$ cat src/rtl/iob_spi_slave_pkg.sv
// Shared constants and types for the iob_spi_slave SPI responder.
package iob_spi_slave_pkg;

  localparam int         DATA_W_DEF      = 8;
  localparam int         SYNC_STAGES_DEF = 2;
  localparam logic [7:0] TX_IDLE_DEF     = 8'hFF;

  // Mode encodings are {CPOL, CPHA}.
  localparam logic [1:0] MODE0 = 2'b00;
  localparam logic [1:0] MODE1 = 2'b01;
  localparam logic [1:0] MODE2 = 2'b10;
  localparam logic [1:0] MODE3 = 2'b11;

  typedef struct packed {
    logic cpol;
    logic cpha;
  } spi_mode_t;

endpackage

$ cat src/rtl/iob_spi_slave_edge.sv
// Synchronizer for one asynchronous SPI pin with rise/fall pulses
// taken from the synced value against a one-cycle-delayed copy.
module iob_spi_slave_edge
  import iob_spi_slave_pkg::*;
#(
  parameter int   SYNC_STAGES = SYNC_STAGES_DEF,
  parameter logic RST_VAL     = 1'b0
) (
  input  logic clk_i,
  input  logic arst_i,
  input  logic d_i,
  output logic rise_o,
  output logic fall_o
);

  logic [SYNC_STAGES-1:0] sync_q;
  logic                   prev_q;
  logic                   cur;

  assign cur = sync_q[SYNC_STAGES-1];

  always_ff @(posedge clk_i or posedge arst_i) begin
    if (arst_i) begin
      sync_q <= {SYNC_STAGES{RST_VAL}};
      prev_q <= RST_VAL;
    end else begin
      sync_q <= {sync_q[SYNC_STAGES-2:0], d_i};
      prev_q <= cur;
    end
  end

  assign rise_o = cur & ~prev_q;
  assign fall_o = ~cur & prev_q;

endmodule

$ cat src/rtl/iob_spi_slave.sv
// Single-lane SPI responder: oversampled SCLK/SS/MOSI, one-entry
// RX and TX buffers, all four CPOL/CPHA modes, sticky status flags.
module iob_spi_slave
  import iob_spi_slave_pkg::*;
#(
  parameter int                DATA_W      = DATA_W_DEF,
  parameter int                SYNC_STAGES = SYNC_STAGES_DEF,
  parameter logic [DATA_W-1:0] TX_IDLE     = DATA_W'(TX_IDLE_DEF)
) (
  input  logic              clk_i,
  input  logic              arst_i,
  input  logic              sclk_i,
  input  logic              ss_n_i,
  input  logic              mosi_i,
  output logic              miso_o,
  output logic              miso_oe_o,
  input  logic              cpol_i,
  input  logic              cpha_i,
  output logic [DATA_W-1:0] rx_data_o,
  output logic              rx_valid_o,
  input  logic              rx_ready_i,
  input  logic [DATA_W-1:0] tx_data_i,
  input  logic              tx_valid_i,
  output logic              tx_ready_o,
  output logic              busy_o,
  output logic              overrun_o,
  output logic              underrun_o,
  input  logic              clr_flags_i
);

  localparam int CNT_W = (DATA_W > 1) ? $clog2(DATA_W) : 1;
  localparam logic [CNT_W-1:0] LAST_BIT = CNT_W'(DATA_W - 1);

  logic sclk_rise, sclk_fall;
  logic ss_rise, ss_fall;

  iob_spi_slave_edge #(
    .SYNC_STAGES (SYNC_STAGES),
    .RST_VAL     (1'b0)
  ) u_sclk_edge (
    .clk_i  (clk_i),
    .arst_i (arst_i),
    .d_i    (sclk_i),
    .rise_o (sclk_rise),
    .fall_o (sclk_fall)
  );

  iob_spi_slave_edge #(
    .SYNC_STAGES (SYNC_STAGES),
    .RST_VAL     (1'b1)
  ) u_ss_edge (
    .clk_i  (clk_i),
    .arst_i (arst_i),
    .d_i    (ss_n_i),
    .rise_o (ss_rise),
    .fall_o (ss_fall)
  );

  logic [SYNC_STAGES-1:0] mosi_sync_q;
  logic                   mosi_s;

  spi_mode_t         mode_q, mode_d;
  logic              busy_q, busy_d;
  logic [CNT_W-1:0]  bit_cnt_q, bit_cnt_d;
  logic [DATA_W-1:0] rx_shift_q, rx_shift_d;
  logic              load_pend_q, load_pend_d;
  logic [DATA_W-1:0] tx_shift_q, tx_shift_d;
  logic [DATA_W-1:0] tx_buf_q, tx_buf_d;
  logic              tx_full_q, tx_full_d;
  logic [DATA_W-1:0] rx_data_q, rx_data_d;
  logic              rx_valid_q, rx_valid_d;
  logic              ovr_q, ovr_d;
  logic              udr_q, udr_d;

  logic              sample_raw, shift_raw;
  logic              sample_ev, shift_ev;
  logic              frame_start, frame_end;
  logic              word_done, do_load;
  logic              tx_wr, rx_push, rx_drop;
  logic [DATA_W-1:0] rx_word;

  assign mosi_s = mosi_sync_q[SYNC_STAGES-1];

  always_ff @(posedge clk_i or posedge arst_i) begin
    if (arst_i) begin
      mosi_sync_q <= '0;
    end else begin
      mosi_sync_q <= {mosi_sync_q[SYNC_STAGES-2:0], mosi_i};
    end
  end

  // Leading edge leaves the CPOL idle level; CPHA picks which one samples.
  always_comb begin
    sample_raw = 1'b0;
    shift_raw  = 1'b0;
    unique case (mode_q)
      MODE0: begin sample_raw = sclk_rise; shift_raw = sclk_fall; end
      MODE1: begin sample_raw = sclk_fall; shift_raw = sclk_rise; end
      MODE2: begin sample_raw = sclk_fall; shift_raw = sclk_rise; end
      MODE3: begin sample_raw = sclk_rise; shift_raw = sclk_fall; end
      default: ;
    endcase
  end

  assign frame_start = ss_fall;
  assign frame_end   = ss_rise & busy_q;
  assign sample_ev   = busy_q & sample_raw;
  assign shift_ev    = busy_q & shift_raw;
  assign word_done   = sample_ev & (bit_cnt_q == LAST_BIT);
  assign rx_word     = {rx_shift_q[DATA_W-2:0], mosi_s};
  assign do_load     = (frame_start & ~cpha_i) | (shift_ev & load_pend_q);
  assign tx_wr       = tx_valid_i & ~tx_full_q;
  assign rx_push     = word_done & (~rx_valid_q | rx_ready_i);
  assign rx_drop     = word_done & rx_valid_q & ~rx_ready_i;

  always_comb begin
    mode_d      = mode_q;
    busy_d      = busy_q;
    bit_cnt_d   = bit_cnt_q;
    rx_shift_d  = rx_shift_q;
    load_pend_d = load_pend_q;
    tx_shift_d  = tx_shift_q;

    if (frame_start) begin
      mode_d = '{cpol: cpol_i, cpha: cpha_i};
      busy_d = 1'b1;
    end else if (frame_end) begin
      busy_d = 1'b0;
    end

    if (sample_ev) begin
      rx_shift_d = rx_word;
    end

    if (frame_start || frame_end || word_done) begin
      bit_cnt_d = '0;
    end else if (sample_ev) begin
      bit_cnt_d = bit_cnt_q + 1'b1;
    end

    if (frame_end) begin
      load_pend_d = 1'b0;
    end else if (frame_start) begin
      load_pend_d = cpha_i;
    end else if (word_done) begin
      load_pend_d = 1'b1;
    end else if (shift_ev) begin
      load_pend_d = 1'b0;
    end

    if (do_load) begin
      tx_shift_d = tx_full_q ? tx_buf_q : TX_IDLE;
    end else if (shift_ev) begin
      tx_shift_d = {tx_shift_q[DATA_W-2:0], 1'b0};
    end
  end

  // A write landing in the load cycle goes to the buffer, not the load.
  always_comb begin
    tx_full_d = tx_full_q;
    tx_buf_d  = tx_buf_q;
    if (do_load) begin
      tx_full_d = 1'b0;
    end
    if (tx_wr) begin
      tx_full_d = 1'b1;
      tx_buf_d  = tx_data_i;
    end
  end

  always_comb begin
    rx_data_d  = rx_push ? rx_word : rx_data_q;
    rx_valid_d = rx_push | (rx_valid_q & ~rx_ready_i);
    ovr_d      = rx_drop | (ovr_q & ~clr_flags_i);
    udr_d      = (do_load & ~tx_full_q) | (udr_q & ~clr_flags_i);
  end

  always_ff @(posedge clk_i or posedge arst_i) begin
    if (arst_i) begin
      mode_q      <= '0;
      busy_q      <= 1'b0;
      bit_cnt_q   <= '0;
      rx_shift_q  <= '0;
      load_pend_q <= 1'b0;
      tx_shift_q  <= '0;
      tx_buf_q    <= '0;
      tx_full_q   <= 1'b0;
      rx_data_q   <= '0;
      rx_valid_q  <= 1'b0;
      ovr_q       <= 1'b0;
      udr_q       <= 1'b0;
    end else begin
      mode_q      <= mode_d;
      busy_q      <= busy_d;
      bit_cnt_q   <= bit_cnt_d;
      rx_shift_q  <= rx_shift_d;
      load_pend_q <= load_pend_d;
      tx_shift_q  <= tx_shift_d;
      tx_buf_q    <= tx_buf_d;
      tx_full_q   <= tx_full_d;
      rx_data_q   <= rx_data_d;
      rx_valid_q  <= rx_valid_d;
      ovr_q       <= ovr_d;
      udr_q       <= udr_d;
    end
  end

  assign miso_o     = busy_q ? tx_shift_q[DATA_W-1] : 1'b1;
  assign miso_oe_o  = busy_q;
  assign busy_o     = busy_q;
  assign rx_data_o  = rx_data_q;
  assign rx_valid_o = rx_valid_q;
  assign tx_ready_o = ~tx_full_q;
  assign overrun_o  = ovr_q;
  assign underrun_o = udr_q;

endmodule

$ cat config.mk
export PLATFORM = asap7
export DESIGN_NAME = iob_spi_slave
export DESIGN_NICKNAME = d
export VERILOG_FILES = /design/src/rtl/iob_spi_slave_pkg.sv /design/src/rtl/iob_spi_slave_edge.sv /design/src/rtl/iob_spi_slave.sv
export SDC_FILE = /design/constraint.sdc
export NUM_CORES = 1
export LEC_CHECK = 0
export ABC_AREA = 1
export BUFFER_PORTS_ARGS = -buffer_cell BUFx2_ASAP7_75t_R
export CORE_MARGIN = 1
export CORE_UTILIZATION = 59
export CORNER = WC
export CTS_BUF_LIST = BUFx4_ASAP7_75t_R
export DETAILED_ROUTE_END_ITERATION = 6
export PLACE_DENSITY = 0.81
export REMOVE_ABC_BUFFERS = 1
export SYNTH_ARGS = -nofsm -noshare
export SYNTH_HDL_FRONTEND = slang
export SYNTH_HIERARCHICAL = 1
export SYNTH_MINIMUM_KEEP_SIZE = 0
export SYNTH_SLANG_ARGS = --single-unit
$ cat constraint.sdc
# times in ps, capacitances in fF
create_clock -name clk_i -period 600 [get_ports clk_i]
set_input_delay 60 -clock clk_i [delete_from_list [all_inputs] [get_ports clk_i]]
set_output_delay 60 -clock clk_i [all_outputs]
set_load 1 [all_outputs]
* Word level (Yosys, flattened, before mapping)
Cells that the tools add are included. Widths: inputs -> output; s select.
Word-level totals: output and inout bits 15, register bits 50
Cells by class: reduce and logical (&&, ||, !) cells 10, $add $sub $neg 1, eq/ne operators 4, mux-type cells 16, bitwise gates (word level) 32
Operators by type and width (count):
- $mux 8 | 3
- $and 1x1->1 | 18
- $mux 1 | 9
- $not 1->1 | 9
- $reduce_bool 2->1 | 4
- $mux 3 | 2
- $or 1x1->1 | 5
- $eq 2x2->1 const B | 2
- $pmux 1 s2 | 2
- $reduce_bool 4->1 | 1
- $reduce_or 2->1 | 2
- $add 3x1->3 const B | 1
- $eq 3x3->1 const B | 1
- $eq 2x1->1 const B | 1
- $logic_not 2->1 | 1
- $logic_or 1x1->1 | 2

* Longest topological paths before layout
Gate-level depths: netlist of run 1.
word-level depth 8, depth in mapped cells 10, depth with buffers taken out 10

* By module
Netlist of run 1, hierarchy kept.
Modules (own cells, without submodules):
- iob_spi_slave | seq. area each 16.680 um^2, area an instance 31.085 um^2, cells an instance 209, instances 1
- iob_spi_slave_edge | seq. area each 1.137 um^2, area an instance 1.648 um^2, cells an instance 10, instances 2

* Worst setup path before layout of run 1
Ideal clock, no wire load.
kind register to register, start point register u_ss_edge.sync_q[1], end point register udr_q (netlist: underrun_o), setup slack 162.1 ps, buffers on the path 0, cell stages (with the launch flop) 11, data arrival time 398.4 ps, path through DFFASRHQNx1 INVx4 NOR2x2 INVx1 NOR2x1 INVx1 NAND2x1 INVx1 NOR2x1 INVx1 OAI21x1
On the way: cells in the longest elaborated chain, start to end 6
RTL lines:
- from (decl) | RTL line iob_spi_slave_edge.sv:16 | logic [SYNC_STAGES-1:0] sync_q;
- from (signal assigned) | RTL line iob_spi_slave_edge.sv:24 | sync_q <= {SYNC_STAGES{RST_VAL}};
- from (signal assigned) | RTL line iob_spi_slave_edge.sv:27 | sync_q <= {sync_q[SYNC_STAGES-2:0], d_i};
- $not 1->1 | RTL line iob_spi_slave_edge.sv:33 | assign fall_o = ~cur & prev_q;
- $and 1x1->1 | RTL line iob_spi_slave_edge.sv:33
- $and 1x1->1 | RTL line iob_spi_slave.sv:111 | assign do_load = (frame_start & ~cpha_i) | (shift_ev & load_pend_q);
- $or 1x1->1 | RTL line iob_spi_slave.sv:111
- $and 1x1->1 | RTL line iob_spi_slave.sv:175 | udr_d = (do_load & ~tx_full_q) | (udr_q & ~clr_flags_i);
- $or 1x1->1 | RTL line iob_spi_slave.sv:175
- named net udr_d | RTL line iob_spi_slave.sv:73 | logic udr_q, udr_d;
- to (signal assigned) | RTL line iob_spi_slave.sv:204 | udr_q <= udr_d;
- to (decl) | RTL line iob_spi_slave.sv:73
The timed path passes the listed nets, and every way through them passes these cells. A chain may end at the register's enable or synchronous reset.

* Final worst setup path of run 1
Same ends and word-level chain as after synthesis.

==> impl_metrics.toml, run 1 <==
[run_status]
outcome = "finished, final reports clean"

[placed_design]
port-buffer-count = 32
hpwl_um = 411
gp_congestion = 0.554
place_area_um2 = 40.0

[worst_setup_path]
r2r_setup_slack_ps = 122
worstSetupEndpoint = "underrun_o$_DFF_PP0_"
crit_arrival_ps = 529
crit_top_cell = "INVx1"
critPathMaxFanout = 8
max_stage_delay_ps = 112
reg2regPathDepth = 10
critPathLaunch = "u_ss_edge/sync_q[1]$_DFF_PP1_"
setup.worst_path.end_class = "register"
cp_num_cells = 10
path_cells = "INVx4 -> NOR2x2 -> INVx1 -> NOR2x1 -> INVx1 -> NAND2x1 -> INVx1 -> NOR2x1 -> INVx1 -> OAI21x1"
critPathTopFamily = "buffers and inverters"
path_class = "register to register"
slowest_stage = "DFFASRHQNx1"
crit_required_ps = 652
r2r_end = "underrun_o$_DFF_PP0_"
start_kind = "register"
cp_num_buf_inv = 5
r2r_start = "u_ss_edge/sync_q[1]$_DFF_PP1_"

[final_layout]
n_antenna_cell = 0
drive_above_1_share_pct = 21.3
stdcell_area_um2 = 41.3
syn_to_final_growth_pct = 20.0
layout.nets = 338

[synthesis]
ys.flop_type = "DFFASRHQNx1"
ys_seq_elements = 50
syn_inst = 229
yosysUniqueCellTypes = 23
yosys_warnings = 34
seq_area_frac_synth_pct = 55.1
syn_avg_cell_area_um2 = 0.150
synth_area_um2 = 34.4
async_flop_share_pct = 100

[pwr]
power_switching_mw = 0.0772
p_leak_nw = 338
switching_share_pct = 35.9
p_per_area_nw_per_um2 = 5210
p_comb_share_pct = 33.9
ir_worst_vdd_mv = 1.49
p_clk_share_pct = 16.2
pwr-share-seq_pct = 49.9
intPower_mw = 0.137

[timing]
rsz0062_at_grt = "false"
tns_ps = 0
setup_violations = 0
clock.fmax_mhz = 2090
hold_violations = 0
maxSlewHeadroom_pct = 35.6
worst_pin_slew_ps = 206
finalMaxSlewViolations = 0
finalClockSkew_ps = 5.56
fin_crit_ps = 478
fin_crit_sh_pct = 79.6

[clock_tree]
cts_setup_buffers = 0
clockBufferDepth = 2
hold_buffers = 7
root_buffer = "BUFx4"
cts-resized-gates = 0
cts_buffers = 5
htree_levels = 2
clock_latency_ps = 82
cts_tree = "built"
cts_num_sinks = 50
clkTransAtPathRegs_ps = 39

[drt]
num_vias = 2165
ant_nets = 0
drt_iter0_markers = 46
wire_per_inst_um = 1.40
vias_per_cell = 5.79
drt_pass1_iterations = 2
drc_errors = 0
wl_um = 524

[die]
die_y_um = 9.63
std_cell_rows = 27
core_region_area_um2 = 55.1
die_area_um2 = 92.8
initial_core_util_pct = 62.4
die_x_um = 9.63
io_pins = 33

[global_route]
grt-ovfl-total = 0
grt_pass1_wl_um = 882
grt_max_degree = 32
grt_usage_pct = 7.60
grt_pass1_vias = 1987

[min_path]
hp-start = "tx_data_i[5]"
worstHoldPathType = "input port to register"

[run]
cap_violations = 0
[final cells by class]
| type | count | area (µm²) |
|---|---|---|
| clock buffers | 5 | 0.510 |
| clock inverters | 2 | 0.117 |
| fillers | 301 | 13.9 |
| inverters | 43 | 2.03 |
| multi-input cells | 127 | 12.8 |
| flip-flops and latches | 50 | 19.0 |
| well taps | 54 | 1.57 |
| tie cells | 50 | 2.19 |
| repair buffers | 43 | 3.13 |
[placed cells by master (no fill, tap or decap)]
cell / instances
AND2x2: 5
NOR2x2: 2
OAI21x1: 35
AOI21x1: 6
NAND2x1: 18
INVx2: 6
NAND3x1: 1
TIEHIx1: 50
XNOR2x2: 1
AO32x1: 1
AND3x1: 8
OR2x2: 2
NOR2x1: 16
XOR2x1: 1
AO21x1: 29
INVx1: 37
NAND2x2: 1
INVx4: 2
BUFx4: 5
OA21x2: 1
DFFASRHQNx1: 50
BUFx2: 43
[worst min path at each step]
stage	to	slack (ps)	cells past startpoint
floorplan	mosi_sync_q[0]$_DFF_PP0_	41	0
finish	tx_buf_q[5]$_DFFE_PP0P_	3	2
detailed placement	u_ss_edge/sync_q[0]$_DFF_PP1_	67	1
CTS	tx_buf_q[5]$_DFFE_PP0P_	1	2
global placement	u_ss_edge/sync_q[0]$_DFF_PP1_	67	1
global route	tx_buf_q[4]$_DFFE_PP0P_	0.09	2
[metrics by stage]
stage	power [mW]	util [%]	setup WS (ps)	hold WS (ps)	instances
5_1_grt	0.223	74.9	101	0.0892	374
6_report	0.215	74.9	122	2.63	374
2_1_floorplan	0.168	-	141	41.1	270
3_3_place_gp	0.179	72.5	138	66.8	358
3_5_place_dp	0.181	72.5	130	66.9	358
4_1_cts	0.215	74.6	124	1.42	372
[layer usage]
metal / vias up / wire [µm] / share of wire, % / GRT usage (%)
M5: 0 / 17 / 3.2 / 2.55
M1: 847 / - / - / -
M2: 1194 / 198 / 38 / 17.2
M6: 0 / 0 / 0 / 0
M4: 19 / 51 / 9.7 / 2.76
M3: 105 / 257 / 49 / 14.9
M7: - / 0 / 0 / 0
[power by group through the flow]
stage | registers [mW] | logic (mW) | clock network, mW
after floorplan | 0.107 | 0.0614 | 0
after global placement | 0.109 | 0.0701 | 0
after detailed placement | 0.109 | 0.0719 | 0
after CTS | 0.107 | 0.0726 | 0.0355
after global routing | 0.108 | 0.0768 | 0.0375
final | 0.107 | 0.0728 | 0.0349
[Yosys cell counts, types with 2 or more instances]
cell,number,area share [%]
AND2x2,5,1.3
AND3x1,8,2.0
AO21x1,29,7.4
AOI21x1,6,2.0
BUFx2,4,0.85
DFFASRHQNx1,50,55
INVx1,38,4.8
INVx2,3,0.51
INVx4,2,0.51
NAND2x1,18,4.6
NOR2x1,16,4.1
NOR2x2,2,0.85
OAI21x1,35,12
OR2x2,2,0.51
TIEHIx1,3,0.38
[flip-flops by register name, indices dropped and copies added (netlist names), 3 cells and up]
register and flops:
rx_data_o 8, rx_shift_q 7, tx_shift_q 8, bit_cnt_q 3, tx_buf_q 8
[kinds of logic (layout without fill, tap and decap cells)]
family | Yosys count | after routing | share of synthesized area [%]
AND/OR/NAND/NOR | 53 | 53 | 14.2
other | 3 | 50 | 0.382
flip-flops | 50 | 50 | 55.1
XOR/XNOR | 2 | 2 | 0.975
AO/OA/AOI/OAI | 72 | 72 | 21.9
buffers and inverters | 49 | 93 | 7.38
(Power assumes the default switching activity.)
==> inputs of run 2 (changes only) <==
- CORE_UTILIZATION: 59 -> 54
- PLACE_DENSITY: 0.81 -> 0.78
- clock period: 600 -> 405 ps (I/O delays scaled with it)
==> run 2 against run 1 <==
Hold slack better by 3.2 ps. Cell area up 6.7%. Utilization down 4.0 points.
==> impl_metrics.toml, run 2 (synthesized netlist as in run 1, its figures left out) <==
[pwr]
ir_worst_vdd_mv = 2.41
p_leak_nw = 386
p_per_area_nw_per_um2 = 7520
p_total_mw = 0.331

[global_route]
grt_max_degree = 26
grt_usage_pct = 7.35
grt-ovfl-total = 0
grt_pass1_wl_um = 951
grt_pass1_vias = 2224

[run_status]
outcome = "finished, final reports clean"

[placed_design]
port-buffer-count = 32
post-place-ws_ps = 5.51
gp_congestion = 0.527
dp.cells = 370
hpwl_um = 416
place_area_um2 = 40.8

[final_layout]
final_common_cell = "BUFx2"
most-common-layout-cells = "BUFx2 (66), DFFASRHQNx1 (50), TIEHIx1 (50), INVx1 (35), OAI21x1 (35)"
utilization_pct = 70.8
drive_above_1_share_pct = 28.8
n_antenna_cell = 0
stdcell_count = 409
syn_to_final_growth_pct = 28.1
stdcell_area_um2 = 44.0
layout.nets = 368

[die]
core_region_area_um2 = 62.2
die_y_um = 9.98
initial_core_util_pct = 55.3
io_pins = 33
die_area_um2 = 99.6
die_x_um = 9.98
std_cell_rows = 29

[clock_tree]
cts_num_sinks = 50
clockBufferDepth = 2
clkTransAtPathRegs_ps = 42
cts_buffers = 5
clock_latency_ps = 85
cts_tree = "built"
htree_levels = 2
root_buffer = "BUFx4"

[timing]
worst_pin_slew_ps = 136
clock.fmax_mhz = 2520
fin_crit_sh_pct = 97.8
hold_violations = 0
finalClockSkew_ps = 5.98
setup_ws_ps = 8.91
whs_ps = 5.86
rsz0062_at_grt = "true"
fin_crit_ps = 396
tns_ps = 0
maxSlewHeadroom_pct = 57.4
setup_violations = 0
finalMaxSlewViolations = 0

[run]
cap_violations = 0

[drt]
num_vias = 2332
ant_nets = 0
wl_um = 559
drc_errors = 0
drt_iter0_markers = 29
wire_per_inst_um = 1.37
vias_per_cell = 5.70
drt_pass1_iterations = 2

[worst_setup_path]
max_stage_delay_ps = 130
critPathMaxFanout = 11
setup.worst_path.end_class = "register"
path_class = "register to register"
path_cells = "XNOR2x2 -> OA21x2 -> AOI21x1 -> BUFx6f -> BUFx2 -> OAI21x1"
cp_num_buf_inv = 2
crit_required_ps = 461
slowest_stage = "DFFASRHQNx1"
crit_arrival_ps = 452
start_kind = "register"
critPathTopFamily = "flip-flops"

[min_path]
worstHoldPathType = "input port to register"
run 2: changes by cell type in the layout (fill, tap and decap cells not counted), moves of 2 or more:
cell / delta
INVx1: -2
BUFx3: +5
BUFx2: +23
BUFx6f: +2
run 2: worst paths after layout:
path	cells past startpoint	start	slack (ps)	to
setup / recovery	6	mode_q[1]$_DFFE_PP0P_	9	tx_shift_q[5]$_DFFE_PP0P_
hold / removal	3	cpol_i	6	mode_q[1]$_DFFE_PP0P_
setup reg to reg	6	mode_q[1]$_DFFE_PP0P_	9	tx_shift_q[5]$_DFFE_PP0P_
hold reg to reg	1	u_sclk_edge/sync_q[0]$_DFF_PP0_	68	u_sclk_edge/sync_q[1]$_DFF_PP0_
max in group asynchronous	4	arst_i	260	rx_valid_o$_DFF_PP0_
min in group asynchronous	3	arst_i	8	load_pend_q$_DFFE_PP0P_
run 2: timing repair:
action                     in CTS  in global routing
setup endpoints to repair       1                 21
cloned                          0                  0
setup buffers                   1                  7
gates resized for setup         0                  5
pin swaps                       0                  3
hold endpoints to repair       40                  4
hold buffers                   19                  4
run 2: metal layers:
| metal | GRT usage (%) | vias to the layer above | wire [µm] | part of all wire (%) |
|---|---|---|---|---|
| M7 | 0 | - | 0 | 0 |
| M6 | 0 | 0 | 0 | 0 |
| M5 | 3.00 | 0 | 20 | 3.6 |
| M4 | 2.30 | 20 | 55 | 9.8 |
| M3 | 13.8 | 110 | 265 | 47 |
| M2 | 17.1 | 1295 | 217 | 39 |
| M1 | - | 907 | - | - |
run 2: where the power goes:
part | internal (mW) | switching, mW
logic | 0.0545 | 0.0596
clock network | 0.0205 | 0.0376
registers | 0.135 | 0.0233
total | 0.210 | 0.120
run 2: worst min-delay path: cells and delay by family:
family / cells / cell delay, ps
AO/OA/AOI/OAI: 1 / 29
buffers and inverters: 2 / 49
run 2: cell type report:
type	instances	area, µm²
Tap cell	58	1.69
Multi-Input combinational cell	127	12.8
Tie cell	50	2.19
Clock buffer	5	0.510
Timing Repair Buffer	73	5.54
Inverter	43	2.06
Clock inverter	3	0.248
Fill cell	342	18.1
Sequential cell	50	19.0
==> inputs of run 3 (changes only) <==
- HOLD_SLACK_MARGIN: unset -> 12.0
- REMOVE_ABC_BUFFERS: 1 -> unset
==> run 3 against run 2 <==
Cell area up 1.3%. Largest power group unchanged. Largest cell class unchanged. Global-route usage is essentially flat. Clock-buffer cell count unchanged. Hold slack improved by 8.5 ps.
==> impl_metrics.toml, run 3 (synthesized netlist as in run 1, its figures left out) <==
[global_route]
grt_pass1_vias = 2243
grt_usage_pct = 7.36
grt_max_degree = 24
grt-ovfl-total = 0
grt_pass1_wl_um = 958

[clock_tree]
clock_latency_ps = 86
clkTransAtPathRegs_ps = 47
clockBufferDepth = 2
cts_buffers = 5
cts_num_sinks = 50
htree_levels = 2
cts_tree = "built"
root_buffer = "BUFx4"

[worst_setup_path]
max_stage_delay_ps = 121
path_class = "register to register"
crit_required_ps = 463
crit_top_cell = "AO21x1"
r2r_setup_slack_ps = 14
start_kind = "register"
slowest_stage = "DFFASRHQNx1"
critPathMaxFanout = 4
setup.worst_path.end_class = "register"
r2r_end = "bit_cnt_q[0]$_DFFE_PP0P_"
path_cells = "INVx4 -> NOR2x2 -> BUFx2 -> AO21x1 -> INVx1 -> AO21x1 -> AND2x2"
reg2regPathDepth = 7
r2r_start = "u_ss_edge/sync_q[1]$_DFF_PP1_"
crit_arrival_ps = 449
critPathLaunch = "u_ss_edge/sync_q[1]$_DFF_PP1_"

[final_layout]
layout.nets = 372
stdcell_count = 413
n_antenna_cell = 0
nFillCells = 323
register_area_um2 = 19.0
multiInputGateArea_um2 = 12.9
final_common_cell = "BUFx2"
drive_above_1_share_pct = 30.4
syn_to_final_growth_pct = 29.7
most-common-layout-cells = "BUFx2 (72), DFFASRHQNx1 (50), TIEHIx1 (50), OAI21x1 (35), INVx1 (34)"

[run_status]
outcome = "finished, final reports clean"

[placed_design]
gp_congestion = 0.537
port-buffer-count = 32
hpwl_um = 408
dp.cells = 372
post-place-ws_ps = 8.61

[drt]
wl_m3_um = 258
wl_um = 539
m4_length_um = 40
drc_errors = 0
num_vias = 2282
vias_per_cell = 5.53
m2_length_um = 216
ant_nets = 0
drt_iter0_markers = 37
wire_per_inst_um = 1.31
highest_layer = "M5"
drt_pass1_iterations = 2

[timing]
finalMaxSlewViolations = 0
fin_crit_ps = 391
fin_crit_sh_pct = 96.6
rsz0062_at_grt = "false"
finalClockSkew_ps = 6.97
maxSlewHeadroom_pct = 49.7
clock.fmax_mhz = 2550
setup_ws_ps = 13.6
setup_violations = 0
worst_pin_slew_ps = 161
hold_violations = 0

[pwr]
p_leak_nw = 389
p_total_mw = 0.333
ir_worst_vdd_mv = 2.18
p_per_area_nw_per_um2 = 7470

[min_path]
worstHoldPathType = "input port to asynchronous set/reset pin"

[die]
die_x_um = 9.98
std_cell_rows = 29
die_area_um2 = 99.6
initial_core_util_pct = 55.3
io_pins = 33
die_y_um = 9.98
core_region_area_um2 = 62.2

[run]
cap_violations = 0
==> run 3: changes by cell type in the layout (fill, tap and decap cells not counted), sizes merged <==
cell and delta:
BUF +4, CKINVDC +1, INV -1
==> run 3: where the power goes <==
part           total [mW]  leakage [nW]  switching [mW]  internal [mW]
combinational       0.114           261          0.0594         0.0545
clock              0.0599          13.0          0.0387         0.0212
sequential          0.159           115          0.0236          0.135
==> run 3: layout make-up <==
cell class | count | share of cell area (%)
sequential | 50 | 42.5
multi-input combinational | 127 | 28.9
timing repair buffer | 77 | 13.0
tie | 50 | 4.90
inverter | 43 | 4.67
tap | 58 | 3.79
clock buffer | 5 | 1.14
clock inverter | 3 | 1.11
==> run 3: metal layers <==
layer  vias up  GRT usage, %
M3          97          14.4
M4          22          2.42
M7           -             0
M1         916             -
M6           0             0
M2        1247          16.5
M5           0          2.87
==> run 3: what timing repair did <==
item / CTS / global route
hold buffers: 31 / 1
endpoints found under the setup margin: 0 / 19
resized for setup: 0 / 7
setup buffers: 0 / 1
hold endpoints to repair: 42 / 1
==> run 3: through the flow <==
| stage | hold WS, ps | TNS (ps) | utilization, % | cell area, µm² |
|---|---|---|---|---|
| 4_1_cts | 12.4 | 0 | 71.2 | 44.3 |
| 2_1_floorplan | 21.6 | -98.1 | - | 36.6 |
| 6_report | 14.4 | 0 | 71.8 | 44.6 |
| 3_5_place_dp | 47.4 | 0 | 66.0 | 41.0 |
| 3_3_place_gp | 47.3 | 0 | 66.0 | 41.0 |
| 5_1_grt | 12.3 | 0 | 71.8 | 44.6 |
==> run 3: worst max-delay path: cells and delay by family, from the launching register on <==
| family | cells | cell delay [ps] |
|---|---|---|
| AND/OR/NAND/NOR | 2 | 50 |
| flip-flops | 1 | 121 |
| buffers and inverters | 3 | 99 |
| AO/OA/AOI/OAI | 2 | 91 |
==> run 3: worst max path at each step <==
stage | end | cells past startpoint
final | bit_cnt_q[0]$_DFFE_PP0P_ | 7
after global routing | tx_shift_q[4]$_DFFE_PP0P_ | 6
after CTS | rx_data_o[3]$_DFFE_PP0P_ | 7
after detailed placement | rx_data_o[3]$_DFFE_PP0P_ | 7
after global placement | tx_shift_q[7]$_DFFE_PP0P_ | 6
after floorplan | rx_data_o[1]$_DFFE_PP0P_ | 7
